Note: the PDK is modified. The flow below ran on IHP SG13G2 with a modified .lib file, in which the cells' delays, pin capacitances and power were randomly rescaled. The results are therefore not those of the original IHP SG13G2. The other PDK files (.lef, .gds, wire RC) are unchanged.

[src/rtl/instruction_fetcher.sv]
// Instruction fetch unit with a one-entry last-instruction buffer: a hit is FETCHED 1 edge after FETCH,
// a miss takes 2+ cycles. The read request is held until the controller's ready.
module instruction_fetcher #(
    parameter int PROGRAM_MEM_ADDR_BITS = 8,
    parameter int PROGRAM_MEM_DATA_BITS = 16
) (
    input  logic                             clk,
    input  logic                             reset,
    input  logic [2:0]                       core_state,
    input  logic [PROGRAM_MEM_ADDR_BITS-1:0] current_pc,
    input  logic                             cache_invalidate,
    output logic                             mem_read_valid,
    output logic [PROGRAM_MEM_ADDR_BITS-1:0] mem_read_address,
    input  logic                             mem_read_ready,
    input  logic [PROGRAM_MEM_DATA_BITS-1:0] mem_read_data,
    output logic [2:0]                       fetcher_state,
    output logic [PROGRAM_MEM_DATA_BITS-1:0] instruction
);
    localparam logic [2:0] CORE_FETCH  = 3'b001;
    localparam logic [2:0] CORE_DECODE = 3'b010;

    typedef enum logic [2:0] {
        ST_IDLE     = 3'b000,
        ST_FETCHING = 3'b001,
        ST_FETCHED  = 3'b010
    } fetch_state_t;

    fetch_state_t                     state_q, state_d;
    logic                             mem_read_valid_q, mem_read_valid_d;
    logic [PROGRAM_MEM_ADDR_BITS-1:0] mem_read_address_q, mem_read_address_d;
    logic [PROGRAM_MEM_DATA_BITS-1:0] instruction_q, instruction_d;
    logic                             buf_valid_q, buf_valid_d;
    logic [PROGRAM_MEM_ADDR_BITS-1:0] buf_tag_q, buf_tag_d;
    logic [PROGRAM_MEM_DATA_BITS-1:0] buf_data_q, buf_data_d;
    logic                             drop_fill_q, drop_fill_d;

    logic buf_hit;
    assign buf_hit = buf_valid_q && (buf_tag_q == current_pc) && !cache_invalidate;

    always_ff @(posedge clk) begin
        if (reset) begin
            state_q            <= ST_IDLE;
            mem_read_valid_q   <= 1'b0;
            mem_read_address_q <= '0;
            instruction_q      <= '0;
            buf_valid_q        <= 1'b0;
            buf_tag_q          <= '0;
            buf_data_q         <= '0;
            drop_fill_q        <= 1'b0;
        end else begin
            state_q            <= state_d;
            mem_read_valid_q   <= mem_read_valid_d;
            mem_read_address_q <= mem_read_address_d;
            instruction_q      <= instruction_d;
            buf_valid_q        <= buf_valid_d;
            buf_tag_q          <= buf_tag_d;
            buf_data_q         <= buf_data_d;
            drop_fill_q        <= drop_fill_d;
        end
    end

    always_comb begin
        state_d            = state_q;
        mem_read_valid_d   = mem_read_valid_q;
        mem_read_address_d = mem_read_address_q;
        instruction_d      = instruction_q;
        buf_valid_d        = buf_valid_q;
        buf_tag_d          = buf_tag_q;
        buf_data_d         = buf_data_q;
        drop_fill_d        = drop_fill_q;

        case (state_q)
            ST_IDLE: begin
                if (core_state == CORE_FETCH) begin
                    if (buf_hit) begin
                        instruction_d = buf_data_q;
                        state_d       = ST_FETCHED;
                    end else begin
                        mem_read_valid_d   = 1'b1;
                        mem_read_address_d = current_pc;
                        drop_fill_d        = cache_invalidate;
                        state_d            = ST_FETCHING;
                    end
                end
            end
            ST_FETCHING: begin
                if (cache_invalidate) begin
                    drop_fill_d = 1'b1;
                end
                // An invalidate racing the fill delivers the word but leaves it uncached.
                if (mem_read_ready && mem_read_valid_q) begin
                    instruction_d    = mem_read_data;
                    mem_read_valid_d = 1'b0;
                    buf_tag_d        = mem_read_address_q;
                    buf_data_d       = mem_read_data;
                    buf_valid_d      = !(drop_fill_q || cache_invalidate);
                    state_d          = ST_FETCHED;
                end
            end
            ST_FETCHED: begin
                if (core_state == CORE_DECODE) begin
                    state_d = ST_IDLE;
                end
            end
            default: begin
                state_d          = ST_IDLE;
                mem_read_valid_d = 1'b0;
            end
        endcase

        if (cache_invalidate) begin
            buf_valid_d = 1'b0;
        end
    end

    assign mem_read_valid   = mem_read_valid_q;
    assign mem_read_address = mem_read_address_q;
    assign fetcher_state    = state_q;
    assign instruction      = instruction_q;
endmodule
[config.mk]
export PLATFORM = ihp-sg13g2
export DESIGN_NAME = instruction_fetcher
export DESIGN_NICKNAME = d
export VERILOG_FILES = /design/src/rtl/instruction_fetcher.sv
export SDC_FILE = /design/constraint.sdc
export NUM_CORES = 1
export LEC_CHECK = 0
export ABC_AREA = 1
export BUFFER_PORTS_ARGS = -buffer_cell sg13g2_buf_2
export CORE_MARGIN = 20
export CORE_UTILIZATION = 48
export CTS_CLUSTER_SIZE = 7
export DETAILED_ROUTE_END_ITERATION = 8
export LIB_FILES = /design/modified/sg13g2_stdcell_typ_1p20V_25C.lib
export PLACE_DENSITY = 0.78
export SLEW_MARGIN = 20
export SYNTH_ARGS = -nofsm -noshare
export SYNTH_HDL_FRONTEND = slang
export SYNTH_SLANG_ARGS = --single-unit
[constraint.sdc]
create_clock -name clk -period 2.8 [get_ports clk]
set_input_delay 0.14 -clock clk [delete_from_list [all_inputs] [get_ports clk]]
set_output_delay 0.14 -clock clk [all_outputs]
set_load 0.02 [all_outputs]
[ihp-sg13g2_excerpts/config.mk]
# Excerpt of ihp-sg13g2/config.mk
# A value set with ?= is a default, which the design's own settings replace.
export DONT_USE_CELLS += \
sg13g2_lgcp_1 \
sg13g2_sighold \
sg13g2_slgcp_1 \
sg13g2_dfrbp_2
export CORE_MARGIN ?= 17.5
export PLACE_DENSITY ?= 0.65
export MIN_ROUTING_LAYER    ?= Metal2
export MAX_ROUTING_LAYER    ?= Metal5
[ihp-sg13g2_excerpts/tech.lef]
# Excerpt of ihp-sg13g2/lef/sg13g2_tech.lef
LAYER Metal2
  TYPE ROUTING ;
  DIRECTION VERTICAL ;
  PITCH 0.48 ;
  WIDTH 0.20 ;
END Metal2
LAYER Metal3
  TYPE ROUTING ;
  DIRECTION HORIZONTAL ;
  PITCH 0.42 ;
  WIDTH 0.20 ;
END Metal3
LAYER Metal4
  TYPE ROUTING ;
  DIRECTION VERTICAL ;
  PITCH 0.48 ;
  WIDTH 0.20 ;
END Metal4
LAYER Metal5
  TYPE ROUTING ;
  DIRECTION HORIZONTAL ;
  PITCH 0.42 ;
  WIDTH 0.20 ;
END Metal5
# Excerpt of ihp-sg13g2/lef/sg13g2_stdcell.lef
SITE CoreSite
  CLASS CORE ;
  SIZE 0.48 BY 3.78 ;
END CoreSite
[ihp-sg13g2_excerpts/setRC.tcl]
# Excerpt of ihp-sg13g2/setRC.tcl
# kohm/um and pF/um, for estimates until the routed wires are extracted.
set_layer_rc -layer Metal2 -resistance 2.53519E-03 -capacitance 1.69121E-04
set_layer_rc -layer Metal3 -resistance 1.54329E-03 -capacitance 1.82832E-04
set_layer_rc -layer Metal4 -resistance 6.31424E-04 -capacitance 1.66454E-04
set_layer_rc -layer Metal5 -resistance 6.84051E-04 -capacitance 8.57431E-05
set_wire_rc -signal -resistance 2.07259E-03 -capacitance 1.73072E-04
set_wire_rc -clock -resistance 2.48603E-03 -capacitance 1.44812E-04
[ihp-sg13g2_excerpts/modified/cells.lib]
/* Modified .lib (not the original IHP SG13G2 values) */
/* Excerpt of the modified library that the flow read. It holds, for a selection of cell families,
   the type with the most instances after synthesis. Some cells of the worst setup path after layout
   are included. Some of that path's arcs have their delay table, with only the index points near
   the path's slews and loads. Further tables are examples, with their first few index points only.
   Other cells, attributes and tables are omitted. */
/* /design/modified/sg13g2_stdcell_typ_1p20V_25C.lib (modified) */
library (sg13g2_stdcell_typ_1p20V_25C) {
  delay_model : table_lookup;
  capacitive_load_unit (1,pf);
  leakage_power_unit : "1pW";
  time_unit : "1ns";
  voltage_unit : "1V";
  nom_voltage : 1.2;
  power_lut_template (POWER_7x7ds1) {
    variable_1 : input_transition_time;
    variable_2 : total_output_net_capacitance;
  }
  lu_table_template (TIMING_DELAY_7x7ds1) {
    variable_1 : input_net_transition;
    variable_2 : total_output_net_capacitance;
  }
  power_lut_template (passive_POWER_7x1ds1) {
    variable_1 : input_transition_time;
  }
  cell (sg13g2_a21oi_1) {
    area : 9.072;
    cell_leakage_power : 77.8444;
    pin (Y) {
      direction : "output";
      function : "!((A1*A2)+B1)";
      timing () {
        related_pin : "A1";
        timing_sense : negative_unate;
        timing_type : combinational;
        cell_rise (TIMING_DELAY_7x7ds1) {
          index_1 ("0.0186, 0.0966, 0.174");
          index_2 ("0.001, 0.0234, 0.039");
          values ( \
            "0.0572304, 0.218018, 0.327858", \
            "0.0886303, 0.257618, 0.367975", \
            "0.105819, 0.290911, 0.402673" \
          );
        }
      }
    }
    pin (A1) {
      direction : "input";
      capacitance : 0.00262211;
    }
    pin (A2) {
      direction : "input";
      capacitance : 0.00265306;
    }
    pin (B1) {
      direction : "input";
      capacitance : 0.00250411;
    }
  }
  cell (sg13g2_and3_1) {
    area : 12.7008;
    cell_leakage_power : 120.263;
    pin (X) {
      direction : "output";
      function : "(A*B*C)";
      timing () {
        related_pin : "A";
        timing_sense : positive_unate;
        timing_type : combinational;
        cell_rise (TIMING_DELAY_7x7ds1) {
          index_1 ("0.0186, 0.0966, 0.174");
          index_2 ("0.001, 0.0234, 0.039");
          values ( \
            "0.0683243, 0.125786, 0.159198", \
            "0.092492, 0.150342, 0.183972", \
            "0.110085, 0.169102, 0.202749" \
          );
        }
      }
    }
    pin (A) {
      direction : "input";
      capacitance : 0.00256108;
    }
    pin (B) {
      direction : "input";
      capacitance : 0.00253955;
    }
    pin (C) {
      direction : "input";
      capacitance : 0.0025477;
    }
  }
  cell (sg13g2_buf_1) {
    area : 7.2576;
    cell_leakage_power : 50.7458;
    pin (X) {
      direction : "output";
      function : "A";
      timing () {
        related_pin : "A";
        timing_sense : positive_unate;
        timing_type : combinational;
        cell_fall (TIMING_DELAY_7x7ds1) {
          index_1 ("0.0186, 0.0966, 0.174");
          index_2 ("0.001, 0.0234, 0.039, 0.0648, 0.108");
          values ( \
            "0.0447936, 0.0917073, 0.121358, 0.170143, 0.251724", \
            "0.0726591, 0.120816, 0.150522, 0.199346, 0.280938", \
            "0.0896079, 0.138944, 0.168744, 0.217698, 0.299256" \
          );
        }
      }
    }
    pin (A) {
      direction : "input";
      capacitance : 0.00242183;
    }
  }
  cell (sg13g2_dfrbpq_1) {
    area : 48.9888;
    cell_leakage_power : 336.941;
    pin (Q) {
      direction : "output";
      function : "IQ";
      timing () {
        related_pin : "CLK";
        timing_sense : non_unate;
        timing_type : rising_edge;
        cell_rise (TIMING_DELAY_7x7ds1) {
          index_1 ("0.0186, 0.0966");
          index_2 ("0.001, 0.0234");
          values ( \
            "0.179759, 0.254789", \
            "0.222965, 0.298657" \
          );
        }
      }
    }
    pin (CLK) {
      direction : "input";
      capacitance : 0.00285277;
      internal_power () {
        rise_power (passive_POWER_7x1ds1) {
          index_1 ("0.0186, 0.0966");
          values ( \
            "0.00927931, 0.00895482" \
          );
        }
      }
    }
    pin (D) {
      direction : "input";
      capacitance : 0.00146221;
    }
    pin (RESET_B) {
      direction : "input";
      capacitance : 0.00523926;
    }
    ff (IQ,IQN) {
      clear : "RESET_B'";
      clocked_on : "CLK";
      next_state : "D";
    }
  }
  cell (sg13g2_inv_1) {
    area : 5.4432;
    cell_leakage_power : 49.1425;
    pin (Y) {
      direction : "output";
      function : "!(A)";
      timing () {
        related_pin : "A";
        timing_sense : negative_unate;
        timing_type : combinational;
        cell_fall (TIMING_DELAY_7x7ds1) {
          index_1 ("0.0186, 0.0966");
          index_2 ("0.001, 0.0234, 0.039");
          values ( \
            "0.0149129, 0.0541111, 0.079956", \
            "0.0297632, 0.0883875, 0.116612" \
          );
        }
      }
      internal_power () {
        related_pin : "A";
        rise_power (POWER_7x7ds1) {
          index_1 ("0.0186, 0.0966");
          index_2 ("0.001, 0.0234");
          values ( \
            "0.00182204, 0.00234304", \
            "0.0018215, 0.00205302" \
          );
        }
      }
    }
    pin (A) {
      direction : "input";
      capacitance : 0.00229396;
    }
  }
  cell (sg13g2_mux2_1) {
    area : 18.144;
    cell_leakage_power : 155.194;
    pin (X) {
      direction : "output";
      function : "(!S*A0)+(S*A1)";
      timing () {
        related_pin : "A0";
        timing_sense : positive_unate;
        timing_type : combinational;
        cell_rise (TIMING_DELAY_7x7ds1) {
          index_1 ("0.0186, 0.0966");
          index_2 ("0.001, 0.0234");
          values ( \
            "0.0847611, 0.160528", \
            "0.122863, 0.198986" \
          );
        }
      }
    }
    pin (A0) {
      direction : "input";
      capacitance : 0.00272494;
    }
    pin (A1) {
      direction : "input";
      capacitance : 0.00282692;
    }
    pin (S) {
      direction : "input";
      capacitance : 0.0049493;
    }
  }
  cell (sg13g2_nand2_1) {
    area : 7.2576;
    cell_leakage_power : 75.5584;
    pin (Y) {
      direction : "output";
      function : "!(A*B)";
    }
    pin (A) {
      direction : "input";
      capacitance : 0.00331882;
    }
    pin (B) {
      direction : "input";
      capacitance : 0.00342484;
    }
  }
  cell (sg13g2_nand2_2) {
    area : 10.8864;
    pin (Y) {
      direction : "output";
      function : "!(A*B)";
      timing () {
        related_pin : "B";
        timing_sense : negative_unate;
        timing_type : combinational;
        cell_rise (TIMING_DELAY_7x7ds1) {
          index_1 ("0.0186, 0.0966");
          index_2 ("0.001, 0.0468");
          values ( \
            "0.0295352, 0.10839", \
            "0.0585272, 0.160205" \
          );
        }
      }
    }
    pin (A) {
      direction : "input";
      capacitance : 0.00643036;
    }
    pin (B) {
      direction : "input";
      capacitance : 0.0065701;
    }
  }
  cell (sg13g2_nor2_2) {
    area : 10.8864;
    pin (Y) {
      direction : "output";
      function : "!(A+B)";
      timing () {
        related_pin : "B";
        timing_sense : negative_unate;
        timing_type : combinational;
        cell_rise (TIMING_DELAY_7x7ds1) {
          index_1 ("0.0186, 0.0966");
          index_2 ("0.001, 0.0234, 0.039, 0.0648");
          values ( \
            "0.0338564, 0.108256, 0.158023, 0.239539", \
            "0.0562275, 0.145234, 0.196118, 0.278206" \
          );
        }
      }
    }
    pin (A) {
      direction : "input";
      capacitance : 0.00586135;
    }
    pin (B) {
      direction : "input";
      capacitance : 0.00566036;
    }
  }
  cell (sg13g2_nor2b_1) {
    area : 9.072;
    cell_leakage_power : 75.5496;
    pin (Y) {
      direction : "output";
      function : "!(A+!B_N)";
      timing () {
        related_pin : "B_N";
        timing_sense : positive_unate;
        timing_type : combinational;
        cell_rise (TIMING_DELAY_7x7ds1) {
          index_1 ("0.0186, 0.0966, 0.174");
          index_2 ("0.001, 0.0234");
          values ( \
            "0.0783608, 0.221487", \
            "0.114918, 0.258314", \
            "0.138418, 0.282011" \
          );
        }
      }
    }
    pin (A) {
      direction : "input";
      capacitance : 0.00295271;
    }
    pin (B_N) {
      direction : "input";
      capacitance : 0.00228859;
    }
  }
  cell (sg13g2_o21ai_1) {
    area : 9.072;
    cell_leakage_power : 112.71;
    pin (Y) {
      direction : "output";
      function : "!((A1+A2)*B1)";
      timing () {
        related_pin : "A1";
        timing_sense : negative_unate;
        timing_type : combinational;
        cell_rise (TIMING_DELAY_7x7ds1) {
          index_1 ("0.0186, 0.0966");
          index_2 ("0.001, 0.0234");
          values ( \
            "0.046789, 0.156539", \
            "0.0667438, 0.179222" \
          );
        }
      }
      internal_power () {
        related_pin : "B1";
        rise_power (POWER_7x7ds1) {
          index_1 ("0.0186, 0.0966");
          index_2 ("0.001, 0.0234, 0.039");
          values ( \
            "0.00191602, 0.00249704, 0.00248842", \
            "0.0017425, 0.00223001, 0.0022741" \
          );
        }
      }
    }
    pin (A1) {
      direction : "input";
      capacitance : 0.00273096;
    }
    pin (A2) {
      direction : "input";
      capacitance : 0.00270589;
    }
    pin (B1) {
      direction : "input";
      capacitance : 0.0025998;
    }
  }
  cell (sg13g2_tiehi) {
    area : 7.2576;
    cell_leakage_power : 26.1297;
    pin (L_HI) {
      direction : "output";
      function : "1";
    }
  }
  cell (sg13g2_xnor2_1) {
    area : 14.5152;
    cell_leakage_power : 122.703;
    pin (Y) {
      direction : "output";
      function : "!(A^B)";
      timing () {
        related_pin : "A";
        timing_sense : non_unate;
        timing_type : combinational;
        cell_rise (TIMING_DELAY_7x7ds1) {
          index_1 ("0.0186, 0.0966, 0.174");
          index_2 ("0.001, 0.0234");
          values ( \
            "0.0663632, 0.227426", \
            "0.0999641, 0.266671", \
            "0.120838, 0.300568" \
          );
        }
      }
    }
    pin (A) {
      direction : "input";
      capacitance : 0.00460987;
    }
    pin (B) {
      direction : "input";
      capacitance : 0.00417241;
    }
  }
}
The following results are with the modified .lib, not the original.
After elaboration in Yosys (flattened, before gate mapping)
Cells that the tools add are included.
{"block": "op_classes", "eq_ne": 11, "muxes": 17, "bitwise": 2, "n_reduce_logical": 15}
{"operator": "16-bit two-way mux", "count": 3}
{"operator": "16-bit one-hot mux with 2 select lines", "count": 1}
{"operator": "2-bit inequality test (second input constant)", "count": 6}
{"operator": "4-bit AND reduction", "count": 3}
{"operator": "3-bit two-way mux", "count": 3}
{"operator": "3-bit one-hot mux with 3 select lines", "count": 1}
{"operator": "8-bit equality test", "count": 1}
{"operator": "3-bit by 1-bit equality test with 1-bit output (second input constant)", "count": 2}
{"operator": "3-bit by 2-bit equality test with 1-bit output (second input constant)", "count": 2}
{"operator": "1-bit two-way mux", "count": 6}
{"operator": "3-bit AND reduction", "count": 2}
{"operator": "1-bit logical AND", "count": 3}
{"operator": "3-bit zero test", "count": 1}
{"operator": "1-bit one-hot mux with 3 select lines", "count": 1}
{"operator": "1-bit zero test", "count": 2}
{"operator": "2-bit two-way mux", "count": 1}
{"operator": "1-bit NOT", "count": 2}
{"operator": "1-bit one-hot mux with 2 select lines", "count": 1}
{"operator": "2-bit AND reduction", "count": 1}
{"operator": "2-bit nonzero test", "count": 1}
{"operator": "2-bit OR reduction", "count": 1}
{"operator": "1-bit logical OR", "count": 1}
{"block": "totals", "register_bits": 54, "in_bits": 31, "out_inout_bits": 28}

Depth between registers and ports, before layout
{"block": "depth", "depth_word": 6, "depth_mapped": 11, "mapped_depth_nobuf": 10}

Worst setup path after synthesis
Ideal clock, no wire load.
{"block": "synth_timing", "kind": "flip-flop to flip-flop", "from": "reg state_q[0], in the netlist fetcher_state[0]", "to": "reg instruction_q[10], in the netlist instruction[10]", "setup_ns": 0.136, "arrival_ns": 0.967, "required_ns": 2.664, "slack_ns": 1.697, "stages_incl_launch_ff": 12, "n_path_buf": 2, "period_less_slack_ns": 1.103, "cell_sequence": "dfrbpq_1 inv_1 nor2_2 inv_2 nor2_2 inv_2 nand2_2 o21ai_1 buf_2 buf_2 o21ai_1 nor2b_1"}
{"block": "synth_between", "elab_chain_cells": 3}
{"item": "start: declaration", "line": "28", "source": "fetch_state_t state_q, state_d;"}
{"item": "start signal: assignment", "line": "51", "source": "state_q <= state_d;"}
{"item": "3-bit by 1-bit equality test with 1-bit output / 3-bit zero test (equally long branches)", "line": "72", "source": "case (state_q)"}
{"item": "2-bit inequality test (no source line) / 2-bit nonzero test (equally long branches)"}
{"item": "4-bit AND reduction (no source line)"}
{"item": "end signal: assignment", "line": "54", "source": "instruction_q <= instruction_d;"}
{"item": "end: declaration", "line": "31", "source": "logic [PROGRAM_MEM_DATA_BITS-1:0] instruction_q, instruction_d;"}
Several ways; a longest one is shown, not always the timed one.
A chain may end at the register's enable or synchronous reset.

Worst setup path in the final report
{"block": "layout_timing", "from": "reg state_q[0], in the netlist fetcher_state[0]", "to": "reg instruction_q[8], in the netlist instruction[8]"}
Same word-level chain as after synthesis.

Cells and area after synthesis, for the excerpt's cell types
{"lib_cell": "o21ai_1", "count": 98, "area_um2": 889.1}
{"lib_cell": "inv_1", "count": 96, "area_um2": 522.5}
{"lib_cell": "dfrbpq_1", "count": 53, "area_um2": 2596.4}
{"lib_cell": "nand2_1", "count": 22, "area_um2": 159.7}
{"lib_cell": "a21oi_1", "count": 17, "area_um2": 154.2}
{"lib_cell": "nor2b_1", "count": 16, "area_um2": 145.2}
{"lib_cell": "mux2_1", "count": 9, "area_um2": 163.3}
{"lib_cell": "buf_1", "count": 9, "area_um2": 65.3}
{"lib_cell": "xnor2_1", "count": 4, "area_um2": 58.1}
{"lib_cell": "and3_1", "count": 4, "area_um2": 50.8}
{"lib_cell": "nor2_2", "count": 2, "area_um2": 21.8}
{"lib_cell": "nand2_2", "count": 1, "area_um2": 10.9}
{"lib_cell": "tiehi", "count": 1, "area_um2": 7.3}
{"lib_cell": "types not in the excerpt (11)", "count": 44, "area_um2": 430.0}
{"lib_cell": "total", "count": 376, "area_um2": 5274.5}

Cell delays on the worst setup path of the routed design
Extracted parasitics: loads include the wires, and delays are computed at the effective capacitance, not at the whole load.
{"block": "layout_launch", "kind": "flip-flop to flip-flop", "launch_clk_at_ns": 0.1968}
{"lib_cell": "dfrbpq_1", "arc": "CLK to Q", "edge_in_out": "rise to rise", "wire_delay_in_ns": 0.0000, "input_transition_ns": 0.0424, "fanout": 4, "load_cap_pF": 0.0149, "cell_delay_ns": 0.2396, "t_out_ns": 0.4364}
{"lib_cell": "inv_1", "arc": "A to Y", "edge_in_out": "rise to fall", "wire_delay_in_ns": 0.0002, "input_transition_ns": 0.0792, "fanout": 3, "load_cap_pF": 0.0135, "cell_delay_ns": 0.0567, "t_out_ns": 0.4933}
{"lib_cell": "nor2_2", "arc": "B to Y", "edge_in_out": "fall to rise", "wire_delay_in_ns": 0.0001, "input_transition_ns": 0.0439, "fanout": 7, "load_cap_pF": 0.0460, "cell_delay_ns": 0.1920, "t_out_ns": 0.6853}
{"lib_cell": "inv_2", "arc": "A to Y", "edge_in_out": "rise to fall", "wire_delay_in_ns": 0.0008, "input_transition_ns": 0.2205, "fanout": 3, "load_cap_pF": 0.0149, "cell_delay_ns": 0.0620, "t_out_ns": 0.7481}
{"lib_cell": "nor2_2", "arc": "B to Y", "edge_in_out": "fall to rise", "wire_delay_in_ns": 0.0001, "input_transition_ns": 0.0450, "fanout": 2, "load_cap_pF": 0.0090, "cell_delay_ns": 0.0696, "t_out_ns": 0.8179}
{"lib_cell": "inv_2", "arc": "A to Y", "edge_in_out": "rise to fall", "wire_delay_in_ns": 0.0000, "input_transition_ns": 0.0669, "fanout": 7, "load_cap_pF": 0.0357, "cell_delay_ns": 0.0612, "t_out_ns": 0.8791}
{"lib_cell": "nand2_2", "arc": "B to Y", "edge_in_out": "fall to rise", "wire_delay_in_ns": 0.0003, "input_transition_ns": 0.0531, "fanout": 2, "load_cap_pF": 0.0106, "cell_delay_ns": 0.0611, "t_out_ns": 0.9405}
{"lib_cell": "inv_2", "arc": "A to Y", "edge_in_out": "rise to fall", "wire_delay_in_ns": 0.0001, "input_transition_ns": 0.0479, "fanout": 2, "load_cap_pF": 0.0059, "cell_delay_ns": 0.0229, "t_out_ns": 0.9635}
{"lib_cell": "buf_1", "arc": "A to X", "edge_in_out": "fall to fall", "wire_delay_in_ns": 0.0000, "input_transition_ns": 0.0148, "fanout": 8, "load_cap_pF": 0.0407, "cell_delay_ns": 0.1227, "t_out_ns": 1.0862}
{"lib_cell": "buf_1", "arc": "A to X", "edge_in_out": "fall to fall", "wire_delay_in_ns": 0.0002, "input_transition_ns": 0.1109, "fanout": 8, "load_cap_pF": 0.0293, "cell_delay_ns": 0.1352, "t_out_ns": 1.2216}
{"lib_cell": "o21ai_1", "arc": "A1 to Y", "edge_in_out": "fall to rise", "wire_delay_in_ns": 0.0004, "input_transition_ns": 0.0825, "fanout": 1, "load_cap_pF": 0.0043, "cell_delay_ns": 0.0795, "t_out_ns": 1.3015}
{"lib_cell": "nor2b_1", "arc": "B_N to Y", "edge_in_out": "rise to rise", "wire_delay_in_ns": 0.0000, "input_transition_ns": 0.0597, "fanout": 1, "load_cap_pF": 0.0034, "cell_delay_ns": 0.1130, "t_out_ns": 1.4146}
{"block": "layout_path_end", "arrival_ns": 1.4146, "required_ns": 2.8556, "slack_ns": 1.4410}

The following results are with the modified .lib, not the original.
==> out/qor.yml <==
dp_hpwl_um: 7750
clk_pin_slew_ns: 0.04
drive_gt1_share_pct: 14.9
layout.cells.non_filler: 504
row_count: 27
ir_drop_mv: 2.23
core_um2: 10700
worstPathMaxFanout: 8
status: "finished clean"
synthFlopType: "dfrbpq_1"
grt_pass1_vias: 2520
grt.overflow.total: 0
cts_made_buffers: 9
wl_um: 9570
ios: 59
crit_cells: 11
grt_max_degree: 9
hold_viol: 0
synth-xor-area-share_pct: 1.38
die_y_um: 145
tap_cells: 0
synth_comb_area_leader: "compound AO/OA/AOI/OAI gates"
cp.arrival_ns: 1.41
fin_nets: 534
r2r_start: "fetcher_state[0]$_SDFFE_PP0P_"
finalPower_w: 0.00133
layout-area-overhead-vs-synth_pct: 20.3
place_ws_ns: 1.45
viasPerCell: 4.98
fin_setup_tns_ns: 0
avgSynthCellArea_um2: 14.0
place.gp.congestion: 0.530
crit_family: "buffers and inverters"
first_iter_violations: 164
cts_resized: 0
ant_nets: 0
tightest_slew_ns: 0.221
cts_tree: "done"
metal3WireLength_um: 4070
layout_setup_ws_ns: 1.44
track_usage_pct: 6.40
yosys.area.top_type: "dfrbpq_1"
dieArea_um2: 21000
route.metal4.wl_um: 193
dp_cells: 492
clk_latency_ns: 0.20
numPortBuffers: 57
endpoint_kind: "register"
rsz0062_at_grt: "no"
setup_viol: 0
wl_per_cell_um: 19.0
slew_headroom_pct: 91.2
max_cap_viol_count: 0
hold_class: "input port to register"
max_stage_delay_ns: 0.24
cp_num_buf_inv: 6
firstDrtPassIters: 4
fin_crit_sh_pct: 48.5
root_buffer: "buf_4"
slowest_stage: "dfrbpq_1"
worstSetupStartpointType: "register"
p_leak_nw: 152
post-cts-setup-buffers: 0
start_util_pct: 49.4
cpMostUsedCell: "inv_2"
drv_slew: 0
synth_seq_cells: 53
yosys_warnings: 1
synthDistinctLibCells: 24
hold_path_depth: 3
route.detailed.drc: 0
synth_compound_area_share_pct: 21.9
synth_most_common_cell: "o21ai_1"
drv_fanout: 0
grt_antenna_before_repair: 0
hold_buffers: 0
crit_start: "fetcher_state[0]$_SDFFE_PP0P_"
timing.fmax_mhz: 736
synthCells: 376
dieWidth_um: 145
clockBufferDepth: 2
synth_top_cell_area_share_pct: 49.2
synthMuxAreaShare_pct: 3.10
synth_common_cells: "o21ai_1 (98), inv_1 (96), dfrbpq_1 (53)"
period_needed_ns: 1.36
ctsHtreeMaxLevel: 3
grt_pass1_wl_um: 15200
clkSinkCount: 53
synth.area.top_cells: "dfrbpq_1 (49%), o21ai_1 (17%), inv_1 (9.9%)"
rr_worst_depth: 11
synth-simple-area-share_pct: 10.5
crit_path_cell_trace: "inv_1 > nor2_2 > inv_2 > nor2_2 > inv_2 > nand2_2 > inv_2 > buf_1 > buf_1 > o21ai_1 > nor2b_1"
synth_sequential_area_ratio_pct: 49.2
post-route-util_pct: 59.4
critPathKind: "register to register"
drt-metal2-wl_um: 5300
clock_skew_ns: 0.00472
powerDensity_nw_per_um2: 210
vias: 2508
antenna_cells: 0
hp-start: "current_pc[1]"
required_ns: 2.86
syn_area_um2: 5270
-- worst min-delay path: cells and delay by family --
| family | cells | cell delay [ns] |
|---|---|---|
| AOI/OAI and AO/OA | 2 | 0.09 |
| buffers and inverters | 1 | 0.06 |
-- cells in the final DEF (no fill, tap or decap), drive strengths merged --
cell,netlist,final
a21o,9,9
xnor2,4,4
and3,4,4
buf,19,95
dfrbpq,53,53
tiehi,1,53
tielo,1,1
nor2,15,15
and2,2,2
inv,99,99
nand3b,2,2
nand2,23,23
nand3,1,1
mux2,9,9
nor3,2,2
o21ai,98,98
a21oi,17,17
nor2b,16,16
xor2,1,1
-- sequential cells by signal, indices dropped and copies added, names as in the netlist --
signal and flops:
buf_tag_q 8, buf_valid_q 1, mem_read_address 8, buf_data_q 16, fetcher_state 2, drop_fill_q 1
instruction 16, mem_read_valid 1
-- metrics by stage --
| step | area [um2] | hold slack (ns) |
|---|---|---|
| 6_report | 6340 | 0.129 |
| 3_5_place_dp | 6190 | 0.306 |
| 5_1_grt | 6340 | 0.107 |
| 4_1_cts | 6340 | 0.116 |
| 3_3_place_gp | 6190 | 0.301 |
| 2_1_floorplan | 5650 | 0.263 |
-- worst paths after layout --
check	end	slack (ns)
max	instruction[8]$_SDFFE_PP0P_	1.44
min	mem_read_address[1]$_SDFFE_PP0P_	0.13
max reg2reg	instruction[8]$_SDFFE_PP0P_	1.44
min reg2reg	buf_data_q[2]$_SDFFE_PP0P_	0.32
-- report_power, final --
group	switching, W	internal, W
registers	0.00000568	0.000876
clock network	0.000160	0.000171
logic	0.0000685	0.0000498
total	0.000234	0.00110
-- kinds of logic after synthesis --
group / after synthesis
buffers and inverters: 118
and+or+nand+nor: 65
xor gates and xnor gates: 5
other: 2
AOI/OAI and AO/OA: 124
muxes: 9
DFF: 53
-- routing by layer --
layer	vias to the layer above	track usage, %	share of wire [%]
Metal4	0	0	2.0
Metal1	1410	-	-
Metal3	33	9.43	43
Metal2	1065	17.1	55
Metal5	-	0	0
-- final cells by class --
class,count,area [um2]
clock buffers,12,158
fillers,581,4340
inverters,99,544
multi-input cells,203,1950
flip-flops and latches,53,2600
tie cells,54,392
repair buffers,83,706
Note: power is estimated with default switching activity, not from simulation.
